[src/rtl/reset_seq_gen.sv]
`default_nettype none
// ============================================================================
// Module   : reset_seq_gen
// Brief    : Staged active-low reset sequencer with min-width assertion,
//            ordered release and reset-cause capture. Optional watchdog
//            enabled by defining RSTGEN_WDOG_EN.
// Revision : 1.0 - initial release
// ============================================================================
module reset_seq_gen #(
    parameter int ASSERT_CYCLES = 16,
    parameter int STAGES        = 3,
    parameter int STAGE_GAP     = 4,
    parameter int CNT_W         = 8
`ifdef RSTGEN_WDOG_EN
    ,
    parameter int WDOG_TIMEOUT  = 1000
`endif
) (
    input  logic              clk,
    input  logic              resetn,
    input  logic              scan_bypass,
    input  logic              sw_rst_req,
`ifdef RSTGEN_WDOG_EN
    input  logic              wdog_enable,
    input  logic              wdog_kick,
`endif
    output logic [STAGES-1:0] rst_out_n,
    output logic              busy,
    output logic [1:0]        rst_cause
);

    localparam logic [1:0] c_ASSERT  = 2'd0;
    localparam logic [1:0] c_RELEASE = 2'd1;
    localparam logic [1:0] c_RUN     = 2'd2;

    localparam logic [1:0] c_CAUSE_POR  = 2'b00;
    localparam logic [1:0] c_CAUSE_SW   = 2'b01;
    localparam logic [1:0] c_CAUSE_WDOG = 2'b10;

    localparam logic [CNT_W-1:0] c_FIRST = CNT_W'(ASSERT_CYCLES);
    localparam logic [CNT_W-1:0] c_LAST  = CNT_W'(ASSERT_CYCLES + STAGE_GAP * (STAGES - 1));

    logic [1:0]        r_state;
    logic [CNT_W-1:0]  r_cnt;
    logic [STAGES-1:0] r_out_n;
    logic              r_busy;
    logic [1:0]        r_cause;

    logic [1:0]        w_state_nxt;
    logic [CNT_W-1:0]  w_cnt_nxt;
    logic [CNT_W-1:0]  w_cnt_inc;
    logic [STAGES-1:0] w_out_nxt;
    logic              w_busy_nxt;
    logic [1:0]        w_cause_nxt;
    logic [STAGES-1:0] w_hit;
    logic              w_wdog_req;
    logic              w_req;

    assign w_cnt_inc = r_cnt + 1'b1;

    // Stage i is due once the incremented count reaches its release point.
    for (genvar gi = 0; gi < STAGES; gi++) begin : g_stage
        localparam int c_THR = ASSERT_CYCLES + STAGE_GAP * gi;
        assign w_hit[gi] = (w_cnt_inc >= CNT_W'(c_THR));
    end

`ifdef RSTGEN_WDOG_EN
    localparam int c_WD_W = $clog2(WDOG_TIMEOUT) + 1;

    logic [c_WD_W-1:0] r_wd_cnt;

    assign w_wdog_req = (r_state == c_RUN) && wdog_enable && !wdog_kick &&
                        (r_wd_cnt == c_WD_W'(WDOG_TIMEOUT - 1));

    always_ff @(posedge clk or negedge resetn) begin
        if (!resetn) begin
            r_wd_cnt <= '0;
        end else if ((r_state != c_RUN) || !wdog_enable || wdog_kick || w_wdog_req) begin
            r_wd_cnt <= '0;
        end else begin
            r_wd_cnt <= r_wd_cnt + 1'b1;
        end
    end
`else
    assign w_wdog_req = 1'b0;
`endif

    assign w_req = sw_rst_req | w_wdog_req;

    always_comb begin
        w_state_nxt = r_state;
        w_cnt_nxt   = r_cnt;
        w_out_nxt   = r_out_n;
        w_busy_nxt  = r_busy;
        w_cause_nxt = r_cause;
        if (w_req) begin
            // Any request, in any state, restarts the full sequence.
            w_state_nxt = c_ASSERT;
            w_cnt_nxt   = '0;
            w_out_nxt   = '0;
            w_busy_nxt  = 1'b1;
            w_cause_nxt = w_wdog_req ? c_CAUSE_WDOG : c_CAUSE_SW;
        end else begin
            case (r_state)
                c_ASSERT, c_RELEASE: begin
                    w_cnt_nxt = w_cnt_inc;
                    w_out_nxt = r_out_n | w_hit;
                    if (w_cnt_inc == c_LAST) begin
                        w_state_nxt = c_RUN;
                        w_busy_nxt  = 1'b0;
                    end else if (w_cnt_inc == c_FIRST) begin
                        w_state_nxt = c_RELEASE;
                    end
                end
                c_RUN: begin
                    w_busy_nxt = 1'b0;
                end
                default: begin
                    w_state_nxt = c_ASSERT;
                    w_cnt_nxt   = '0;
                    w_out_nxt   = '0;
                    w_busy_nxt  = 1'b1;
                end
            endcase
        end
    end

    always_ff @(posedge clk or negedge resetn) begin
        if (!resetn) begin
            r_state <= c_ASSERT;
            r_cnt   <= '0;
            r_out_n <= '0;
            r_busy  <= 1'b1;
            r_cause <= c_CAUSE_POR;
        end else begin
            r_state <= w_state_nxt;
            r_cnt   <= w_cnt_nxt;
            r_out_n <= w_out_nxt;
            r_busy  <= w_busy_nxt;
            r_cause <= w_cause_nxt;
        end
    end

    assign rst_out_n = scan_bypass ? {STAGES{resetn}} : r_out_n;
    assign busy      = r_busy;
    assign rst_cause = r_cause;

endmodule
`default_nettype wire

[config.mk]
export PLATFORM = asap7
export DESIGN_NAME = reset_seq_gen
export DESIGN_NICKNAME = d
export VERILOG_FILES = /design/src/rtl/reset_seq_gen.sv
export SDC_FILE = /design/constraint.sdc
export NUM_CORES = 1
export LEC_CHECK = 0
export ABC_CLOCK_PERIOD_IN_PS = 240
export BUFFER_PORTS_ARGS = -buffer_cell BUFx3_ASAP7_75t_R
export CORE_ASPECT_RATIO = 1.2
export CORE_MARGIN = 1
export CORE_UTILIZATION = 36
export CORNER = BC
export CTS_CLUSTER_DIAMETER = 15
export CTS_CLUSTER_SIZE = 8
export DETAILED_ROUTE_END_ITERATION = 8
export PLACE_DENSITY_LB_ADDON = 0.05
export SYNTH_ARGS = -nofsm -noshare
export SYNTH_HDL_FRONTEND = slang
export SYNTH_SLANG_ARGS = --single-unit
[constraint.sdc]
# times in ps, capacitances in fF
create_clock -name clk -period 240 [get_ports clk]
set_input_delay 24 -clock clk [delete_from_list [all_inputs] [get_ports clk]]
set_output_delay 24 -clock clk [all_outputs]
set_load 5 [all_outputs]
==> results of run 1 <==
worst max-delay path by stage:
stage | from | endpoint | cells after the start
after floorplan | r_cnt[0]$_DFFE_PN0P_ | r_out_n[1]$_DFFE_PN0P_ | 4
after global placement | r_cnt[0]$_DFFE_PN0P_ | r_out_n[1]$_DFFE_PN0P_ | 4
after detailed placement | r_cnt[0]$_DFFE_PN0P_ | r_out_n[1]$_DFFE_PN0P_ | 4
after CTS | r_cnt[0]$_DFFE_PN0P_ | r_out_n[1]$_DFFE_PN0P_ | 4
after global routing | r_cnt[0]$_DFFE_PN0P_ | r_out_n[1]$_DFFE_PN0P_ | 4
final | r_cnt[0]$_DFFE_PN0P_ | r_out_n[1]$_DFFE_PN0P_ | 4
Yosys cell counts, types with 2 or more instances:
master / number
INVx1_ASAP7_75t_R: 16
DFFASRHQNx1_ASAP7_75t_R: 15
AO21x1_ASAP7_75t_R: 10
AND3x1_ASAP7_75t_R: 7
NAND2x1_ASAP7_75t_R: 6
OAI21x1_ASAP7_75t_R: 5
AO32x1_ASAP7_75t_R: 4
AND4x1_ASAP7_75t_R: 3
BUFx2_ASAP7_75t_R: 3
OA21x2_ASAP7_75t_R: 3
AND2x2_ASAP7_75t_R: 2
OR2x2_ASAP7_75t_R: 2
OR3x1_ASAP7_75t_R: 2
routing by layer:
metal  global-route usage  wire length [um]
M6                      0                 0
M3                 0.0957               111
M4                 0.0121                13
M7                      0                 0
M2                  0.101                87
M5                 0.0226                 8
critical path: stages, from the launching register on:
cell and delay [ps]:
DFFASRHQNx1_ASAP7_75t_R 60, OR5x2_ASAP7_75t_R 52, OR4x1_ASAP7_75t_R 31, AO32x1_ASAP7_75t_R 26, AO221x2_ASAP7_75t_R 26
cell type report:
cell class              instances  area [um^2]
repair buffers                 10        0.860
inverters                      16        0.700
well taps                      46         1.34
clock buffers                   4        0.292
flip-flops and latches         15         5.69
fillers                       183         17.8
multi-input cells              56         5.79
tie cells                      16        0.700
registers in the layout, summed over array words and instances, names as in the netlist:
register   count
r_cnt          8
r_out_n        3
r_state        2
busy           1
rst_cause      1
power breakdown:
part | internal [mW] | switching [mW] | total, mW
combinational | 0.00902 | 0.0151 | 0.0241
clock | 0.0222 | 0.0299 | 0.0521
sequential | 0.0590 | 0.00308 | 0.0621
cells in the final DEF (no fill, tap or decap), types with 2 or more instances in the layout:
cell,synthesis,final
BUFx3_ASAP7_75t_R,1,9
AND3x1_ASAP7_75t_R,7,7
NAND2x1_ASAP7_75t_R,6,6
AND4x1_ASAP7_75t_R,3,3
DFFASRHQNx1_ASAP7_75t_R,15,15
AND2x2_ASAP7_75t_R,2,2
AO21x1_ASAP7_75t_R,10,10
OAI21x1_ASAP7_75t_R,5,5
BUFx2_ASAP7_75t_R,3,5
OA21x2_ASAP7_75t_R,3,3
AO32x1_ASAP7_75t_R,4,4
OR2x2_ASAP7_75t_R,2,2
INVx1_ASAP7_75t_R,16,16
TIEHIx1_ASAP7_75t_R,1,15
OR3x1_ASAP7_75t_R,2,2
stage by stage:
step	area (um^2)	util
after floorplan	13.3	-
after global placement	15.0	0.452
after detailed placement	15.0	0.452
after CTS	15.4	0.463
after global routing	15.4	0.463
final	15.4	0.463
kinds of logic (layout without fill, tap and decap cells):
family | after synthesis | in the layout | share of synthesized area
AOI/OAI and AO/OA | 26 | 26 | 0.218
xor gates and xnor gates | 2 | 2 | 0.0252
buffers and inverters | 21 | 30 | 0.0906
DFF | 15 | 15 | 0.447
other | 2 | 16 | 0.00688
and+or+nand+nor | 28 | 28 | 0.212
timing repair:
action | in CTS | in global routing
resized for setup | 0 | 0
hold endpoints to repair | 15 | 0
hold buffers | 1 | 0
==> qor.csv, run 1 <==
stage,metric,value,unit
floorplanning,standard-cell row count,23,
cells_and_area,Post-Layout Cell Count,163,
global_routing,overall global routing resource usage,0.0474,
global_routing,leftover overflow at the end of global routing,0,
global_routing,maximum number of pins on one net before global-route repair,17,
clock_tree,sink count of the clock tree,15,
timing,number of pins with negative max-slew slack in the final report,0,
synthesis,cell count after synthesis,94,
clock_tree,setup repair bufs after CTS,0,
place,HPWL after DPL,166,um
critical_path,Register-to-Register Path Depth,4,
critical_path,worst reg2reg endpoint,r_out_n[1]$_DFFE_PN0P_,
clock_tree,number of buffers created by CTS,3,
timing,worst clock skew,2.65,ps
clock_tree,CTS Buffer Depth,2,
synthesis,sequential element share of the synthesized area,0.447,
synthesis,share of Yosys cell area claimed by the top area cell type,0.447,
detailed_routing,vias after detailed routing,876,
pwr,cell leakage power,7.27,nW
floorplanning,height of the die,8.51,um
cells_and_area,Layout area overhead,20.9,%
critical_path,arrival time reported for the critical path endpoint,227,ps
detailed_routing,1st-iter DRT viols,10,
timing,setup repair after global routing missed its margin,false,
global_routing,global-route wire length before repair,389,um
floorplanning,floorplan die area,63.2,um^2
synthesis,count of cell types in the netlist,29,
clock_tree,clock insertion delay at the later pin of the skew report,32,ps
pwr,Power Density,9000,nW/um^2
timing,relative slew slack,0.839,
worst_hold_path,Min-Delay Path Class,input port to asynchronous set/reset pin,
timing,count of final setup violators,0,
pwr,overall power of the completed layout,0.138,mW
clock_tree,clock transition time at the flip-flop clock pins of the worst setup and hold paths,20,ps
timing,final total negative setup slack,0,ps
global_routing,via count of the first global-routing pass,881,
cells_and_area,count of nets after finishing,122,
timing,highest attainable clock frequency,5070,MHz
timing,post-route worst hold slack,2.00,ps
synthesis,flip-flop cell with the highest count after synthesis,DFFASRHQNx1_ASAP7_75t_R,
synthesis,largest cells by area after synthesis,"DFFASRHQNx1_ASAP7_75t_R, AO21x1_ASAP7_75t_R, INVx1_ASAP7_75t_R",
floorplanning,IO Pins,10,
timing,"Hold Violations, Final",0,
floorplanning,standard cell core area,33.2,um^2
clock_tree,CTS tree,built,
critical_path,"Data required, critical path",269,ps
critical_path,highest fanout seen on the critical path,7,
place,"worst slack, placed",44.5,ps
floorplanning,die width,7.42,um
place,post-placement cell count,158,
detailed_routing,count of antenna-violating nets left after detailed routing,0,
run_status,result of the run,"complete, no violations",
place,count of input and output buffers,8,
clock_tree,Root Driver,BUFx2_ASAP7_75t_R,
pwr,worst supply voltage drop on vdd,0.00389,V
place,weighted congestion reported at the end of routability-driven placement,0.471,
detailed_routing,Post-Route WL,221,um
timing,Least-Margin Pin Slew,51.4,ps
critical_path,critical path start-end classification,flop to flop,
synthesis,flip-flop and latch count after synthesis,15,
synthesis,cell taking the most area after synthesis,DFFASRHQNx1_ASAP7_75t_R,
synthesis,mean post-synth cell area,0.135,um^2
synthesis,Mapped Area,12.7,um^2
timing,minimum setup slack in the final design,42.6,ps
detailed_routing,vias per std cell,5.37,
clock_tree,number of H-tree levels,1,
synthesis,number of warnings issued by yosys,1,
synthesis,proportion of register bits with asynchronous set or reset after synthesis,1.00,
critical_path,worst r2r src,r_cnt[0]$_DFFE_PN0P_,
detailed_routing,first-pass iteration count of the detailed router,3,
cells_and_area,Ant. Diodes,0,
detailed_routing,total DRC errors in the routed layout,0,
floorplanning,initial cell density of the core,0.383,
detailed_routing,average detailed-routed wire length per instance,1.36,um
timing,post-route fraction of the period consumed by the critical path,0.823,
flow_run,max-cap viol count,0,
critical_path,reg-to-reg setup timing slack,43,ps
cells_and_area,share of cells above drive strength 1,0.239,
critical_path,endpoint kind of the worst setup timing path,flop,
timing,crit path time final,197,ps
critical_path,type of element launching the critical path,flop,
No activity file was read; power rests on OpenSTA's default activity.
==> run 2, diff against run 1 <==
Settings changed: ABC_CLOCK_PERIOD_IN_PS 240 to 185.
Clock period 240 ps to 185 ps, I/O delays scaled along.
==> run 2 against run 1 <==
  * Register-to-register slack lost 38 ps
  * Final cell count grew 6.1%
  * Flip-flop and latch count stayed put
  * Final area increased by 6.5%
  * Maximum frequency up 9.6%
  * Routed wire length grew 9.0%
  * Die area is the same
  * Clock skew is essentially flat
  * Worst setup slack worse by 38 ps
  * Via count rose by 5.0%
  * Core utilization up 3.0 points
  * Combinational power rose by 55%
==> qor.csv, run 2 (synthesized netlist as in run 1, its figures left out) <==
stage,metric,value,unit
floorplanning,IO Pins,10,
global_routing,global-route wire length before repair,422,um
pwr,Power Density,13200,nW/um^2
critical_path,arrival time reported for the critical path endpoint,209,ps
place,weighted congestion reported at the end of routability-driven placement,0.481,
timing,count of final setup violators,0,
detailed_routing,first-pass iteration count of the detailed router,4,
cells_and_area,# fillers,184,
floorplanning,die width,7.42,um
critical_path,endpoint kind of the worst setup timing path,flop,
timing,number of pins with negative max-slew slack in the final report,0,
critical_path,worst path cell trace,"OR5x2, BUFx3, OR3x4, AO32x1",
detailed_routing,vias after detailed routing,920,
timing,crit path time final,180,ps
global_routing,maximum number of pins on one net before global-route repair,16,
detailed_routing,Post-Route WL,241,um
timing,setup repair after global routing missed its margin,false,
cells_and_area,Layout area overhead,28.8,%
timing,post-route fraction of the period consumed by the critical path,0.974,
critical_path,worst r2r src,r_cnt[2]$_DFFE_PN0P_,
clock_tree,post-CTS sizing,0,
clock_tree,Root Driver,BUFx2_ASAP7_75t_R,
critical_path,Critical Path Stages,4,
timing,Least-Margin Pin Slew,54.7,ps
clock_tree,CTS Buffer Depth,2,
place,count of input and output buffers,8,
place,"worst slack, placed",6.71,ps
critical_path,CP startpoint,r_cnt[2]$_DFFE_PN0P_,
critical_path,crit-path leading delay family,simple AND/OR/NAND/NOR gates,
cells_and_area,Ant. Diodes,0,
flow_run,max-cap viol count,0,
run_status,result of the run,"complete, no violations",
critical_path,Crit-path slowest cell,DFFASRHQNx1_ASAP7_75t_R,
cells_and_area,share of cells above drive strength 1,0.299,
timing,final total negative setup slack,0,ps
pwr,worst supply voltage drop on vdd,0.00650,V
critical_path,Critical Path Max Stage Delay,56,ps
floorplanning,initial cell density of the core,0.383,
critical_path,number of buffer and inverter instances along the worst setup path,1,
critical_path,type of element launching the critical path,flop,
worst_hold_path,Min-Delay Path Class,input port to flop,
timing,worst clock skew,2.65,ps
critical_path,highest fanout seen on the critical path,5,
cells_and_area,highest-count cells in the layout ignoring fill and taps,"BUFx3_ASAP7_75t_R, INVx1_ASAP7_75t_R, DFFASRHQNx1_ASAP7_75t_R, TIEHIx1_ASAP7_75t_R, AO21x1_ASAP7_75t_R",
cells_and_area,Biggest register,r_cnt,
timing,highest attainable clock frequency,5550,MHz
critical_path,reg-to-reg setup timing slack,5,ps
clock_tree,sink count of the clock tree,15,
worst_hold_path,number of instances on the worst hold path,4,
clock_tree,clock insertion delay at the later pin of the skew report,32,ps
clock_tree,number of buffers created by CTS,3,
floorplanning,height of the die,8.51,um
detailed_routing,1st-iter DRT viols,30,
global_routing,overall global routing resource usage,0.0532,
cells_and_area,max reg flops,8,
detailed_routing,vias per std cell,5.32,
clock_tree,clock transition time at the flip-flop clock pins of the worst setup and hold paths,21,ps
clock_tree,number of H-tree levels,1,
cells_and_area,largest registers,"r_cnt (8), r_out_n (3), r_state (2)",
pwr,cell leakage power,8.65,nW
floorplanning,standard-cell row count,23,
cells_and_area,count of nets after finishing,132,
detailed_routing,total DRC errors in the routed layout,0,
floorplanning,standard cell core area,33.2,um^2
critical_path,end of the critical path,r_cnt[6]$_DFFE_PN0P_,
timing,relative slew slack,0.829,
timing,minimum setup slack in the final design,4.83,ps
detailed_routing,count of antenna-violating nets left after detailed routing,0,
critical_path,Register-to-Register Path Depth,4,
critical_path,critical path start-end classification,flop to flop,
detailed_routing,average detailed-routed wire length per instance,1.39,um
critical_path,"Data required, critical path",213,ps
place,HPWL after DPL,175,um
floorplanning,floorplan die area,63.2,um^2
global_routing,leftover overflow at the end of global routing,0,
global_routing,via count of the first global-routing pass,904,
clock_tree,CTS tree,built,
critical_path,worst reg2reg endpoint,r_cnt[6]$_DFFE_PN0P_,
cells_and_area,most common library cell in the layout ignoring fill and taps,BUFx3_ASAP7_75t_R,
timing,"Hold Violations, Final",0,
## run 2: worst register-to-register path, delay by kind of cell (launching register included)
family | cells | stage delay, ps
AOI/OAI and AO/OA | 1 | 24
DFF | 1 | 56
and+or+nand+nor | 2 | 78
buffers and inverters | 1 | 18
## run 2: stage by stage
step	hold slack [ps]	power, mW	instance area [um^2]	std cells	util
2_1_floorplan	-7.29	0.106	13.3	108	-
6_report	12.3	0.216	16.4	173	0.493
3_5_place_dp	22.4	0.116	15.6	165	0.470
5_1_grt	12.5	0.222	16.4	173	0.493
3_3_place_gp	22.2	0.116	15.6	165	0.470
4_1_cts	11.3	0.217	16.3	172	0.491
## run 2: layer usage
layer,up-vias,track usage,routed length [um]
M7,-,0,0
M6,0,0,0
M5,0,0.0246,8
M4,8,0.0102,12
M3,31,0.108,127
M2,511,0.116,93
M1,370,-,-
## run 2: where the power goes
| part | internal, mW | total (mW) | leakage, nW | switching [mW] |
|---|---|---|---|---|
| registers | 0.0764 | 0.0783 | 1.57 | 0.00189 |
| clock network | 0.0583 | 0.100 | 0.359 | 0.0419 |
| logic | 0.0145 | 0.0374 | 6.72 | 0.0229 |
## run 2: area by class of cell
class / instances / area (um^2) / area share
multi-input combinational: 56 / 5.79 / 0.354
inverter: 16 / 0.700 / 0.0427
timing repair buffer: 20 / 1.71 / 0.104
tap: 46 / 1.34 / 0.0819
tie: 16 / 0.700 / 0.0427
sequential: 15 / 5.69 / 0.347
clock buffer: 4 / 0.452 / 0.0276
## run 2: how the worst min path moves through the flow
| stage | start | endpoint |
|---|---|---|
| after floorplan | resetn | busy$_DFFE_PN1P_ |
| after global placement | resetn | rst_cause[0]$_DFFE_PN0P_ |
| after detailed placement | resetn | r_state[1]$_DFFE_PN0P_ |
| after CTS | sw_rst_req | busy$_DFFE_PN1P_ |
| after global routing | sw_rst_req | busy$_DFFE_PN1P_ |
| final | sw_rst_req | busy$_DFFE_PN1P_ |
## run 2: what timing repair did
item | 4_1_cts | 5_1_grt
hold endpoints to repair | 16 | 0
hold buffers | 3 | 0
setup buffers | 0 | 1
endpoints found under the setup margin | 0 | 2
==> run 3, diff against run 2 <==
Settings changed: ABC_CLOCK_PERIOD_IN_PS 185 to 230.
Clock period 185 ps to 230 ps, I/O delays scaled along.
==> run 3 against run 2 <==
  * Sequential share of layout area increased by 1.5 points
  * Count of clock-buffer cells in the layout unchanged
  * Largest power group unchanged
  * Combinational power decreased by 24%
  * Critical path type unchanged
==> qor.csv, run 3 (synthesized netlist as in run 1, its figures left out) <==
stage,metric,value,unit
timing,setup repair after global routing missed its margin,false,
critical_path,Critical Path Max Stage Delay,58,ps
clock_tree,clock insertion delay at the later pin of the skew report,32,ps
cells_and_area,Ant. Diodes,0,
detailed_routing,vias after detailed routing,885,
cells_and_area,most common library cell in the layout ignoring fill and taps,INVx1_ASAP7_75t_R,
cells_and_area,highest-count cells in the layout ignoring fill and taps,"INVx1_ASAP7_75t_R, DFFASRHQNx1_ASAP7_75t_R, TIEHIx1_ASAP7_75t_R",
global_routing,maximum number of pins on one net before global-route repair,17,
detailed_routing,average detailed-routed wire length per instance,1.35,um
critical_path,highest fanout seen on the critical path,6,
place,weighted congestion reported at the end of routability-driven placement,0.480,
detailed_routing,total DRC errors in the routed layout,0,
detailed_routing,1st-iter DRT viols,42,
cells_and_area,share of cells above drive strength 1,0.252,
global_routing,global-route wire length before repair,375,um
cells_and_area,Layout area overhead,23.5,%
critical_path,type of element launching the critical path,flop,
detailed_routing,first-pass iteration count of the detailed router,2,
clock_tree,clock transition time at the flip-flop clock pins of the worst setup and hold paths,21,ps
floorplanning,height of the die,8.51,um
timing,"Hold Violations, Final",0,
cells_and_area,# fillers,202,
critical_path,number of buffer and inverter instances along the worst setup path,0,
flow_run,max-cap viol count,0,
cells_and_area,share of the core filled with cells in the final layout,0.473,
timing,post-route fraction of the period consumed by the critical path,0.838,
detailed_routing,vias per std cell,5.36,
detailed_routing,count of antenna-violating nets left after detailed routing,0,
cells_and_area,Final Cell Area,15.7,um^2
global_routing,leftover overflow at the end of global routing,0,
clock_tree,sink count of the clock tree,15,
place,HPWL after DPL,170,um
critical_path,crit-path leading delay family,simple AND/OR/NAND/NOR gates,
pwr,Power Density,10900,nW/um^2
critical_path,worst path cell trace,"OR5x2, OR4x1, AO32x1, AO221x2",
timing,relative slew slack,0.835,
place,post-placement cell count,160,
clock_tree,number of buffers created by CTS,3,
detailed_routing,wire length on M4,11,um
place,count of input and output buffers,8,
clock_tree,Root Driver,BUFx2_ASAP7_75t_R,
critical_path,critical path start-end classification,flop to flop,
detailed_routing,routed length on M2,87,um
run_status,result of the run,"complete, no violations",
clock_tree,number of H-tree levels,1,
timing,count of final setup violators,0,
clock_tree,setup repair bufs after CTS,0,
floorplanning,initial cell density of the core,0.383,
global_routing,overall global routing resource usage,0.0473,
critical_path,arrival time reported for the critical path endpoint,223,ps
detailed_routing,M3 routed WL,118,um
clock_tree,CTS Buffer Depth,2,
timing,final total negative setup slack,0,ps
timing,worst clock skew,2.75,ps
worst_hold_path,Min-Delay Path Class,input port to asynchronous set/reset pin,
place,Post-DP Area,15.2,um^2
cells_and_area,Post-Layout Cell Count,165,
floorplanning,die width,7.42,um
clock_tree,post-CTS sizing,0,
detailed_routing,Post-Route WL,223,um
floorplanning,IO Pins,10,
critical_path,Crit-path slowest cell,DFFASRHQNx1_ASAP7_75t_R,
timing,number of pins with negative max-slew slack in the final report,0,
clock_tree,CTS tree,built,
floorplanning,standard-cell row count,23,
cells_and_area,Biggest register,r_cnt,
global_routing,via count of the first global-routing pass,845,
cells_and_area,max reg flops,8,
cells_and_area,largest registers,"r_cnt (8), r_out_n (3), r_state (2)",
timing,highest attainable clock frequency,5190,MHz
clock_tree,quantity of hold-fixing buffers added after cts,1,
floorplanning,standard cell core area,33.2,um^2
cells_and_area,count of nets after finishing,124,
pwr,worst supply voltage drop on vdd,0.00684,V
critical_path,"Data required, critical path",261,ps
critical_path,endpoint kind of the worst setup timing path,flop,
timing,crit path time final,193,ps
timing,Least-Margin Pin Slew,52.8,ps
pwr,cell leakage power,7.64,nW
floorplanning,floorplan die area,63.2,um^2
## run 3: path summary, 6_finish.rpt
| check | from | end | slack, ps | depth (start not counted) |
|---|---|---|---|---|
| max in group asynchronous | resetn | busy$_DFFE_PN1P_ | 206 | 2 |
| max | r_cnt[2]$_DFFE_PN0P_ | r_out_n[1]$_DFFE_PN0P_ | 37 | 4 |
| min in group clk | sw_rst_req | busy$_DFFE_PN1P_ | 6 | 3 |
| max reg2reg | r_cnt[2]$_DFFE_PN0P_ | r_out_n[1]$_DFFE_PN0P_ | 37 | 4 |
| min reg2reg | rst_cause[0]$_DFFE_PN0P_ | rst_cause[0]$_DFFE_PN0P_ | 37 | 1 |
| min | resetn | r_state[1]$_DFFE_PN0P_ | 0.6 | 2 |
## run 3: routing by layer
metal | track usage | vias up | share of wire
M7 | 0 | - | 0
M6 | 0 | 0 | 0
M5 | 0.0185 | 0 | 0.027
M4 | 0.0108 | 7 | 0.049
M3 | 0.101 | 37 | 0.53
M2 | 0.0988 | 487 | 0.39
M1 | - | 354 | -
## run 3: where the power goes
group | switching, mW | internal (mW) | leakage, nW
logic | 0.0178 | 0.0107 | 5.71
registers | 0.00155 | 0.0615 | 1.57
clock network | 0.0329 | 0.0469 | 0.359
total | 0.0523 | 0.119 | 7.64
## run 3: metrics by stage
| step | hold WS (ps) | setup slack, ps | total power, mW |
|---|---|---|---|
| finish | 0.573 | 37.2 | 0.171 |
| global route | 0.0708 | 33.2 | 0.177 |
| CTS | 0.397 | 37.8 | 0.173 |
| detailed placement | 27.1 | 39.8 | 0.0932 |
| global placement | 27.1 | 41.3 | 0.0931 |
| floorplan | -2.79 | 41.3 | 0.0852 |
## run 3: final cells by class
| class | instances | area, um^2 | area share |
|---|---|---|---|
| clock buffer | 4 | 0.452 | 0.0288 |
| sequential | 15 | 5.69 | 0.362 |
| tap | 46 | 1.34 | 0.0854 |
| timing repair buffer | 12 | 1.04 | 0.0659 |
| tie | 16 | 0.700 | 0.0446 |
| multi-input combinational | 56 | 5.79 | 0.369 |
| inverter | 16 | 0.700 | 0.0446 |
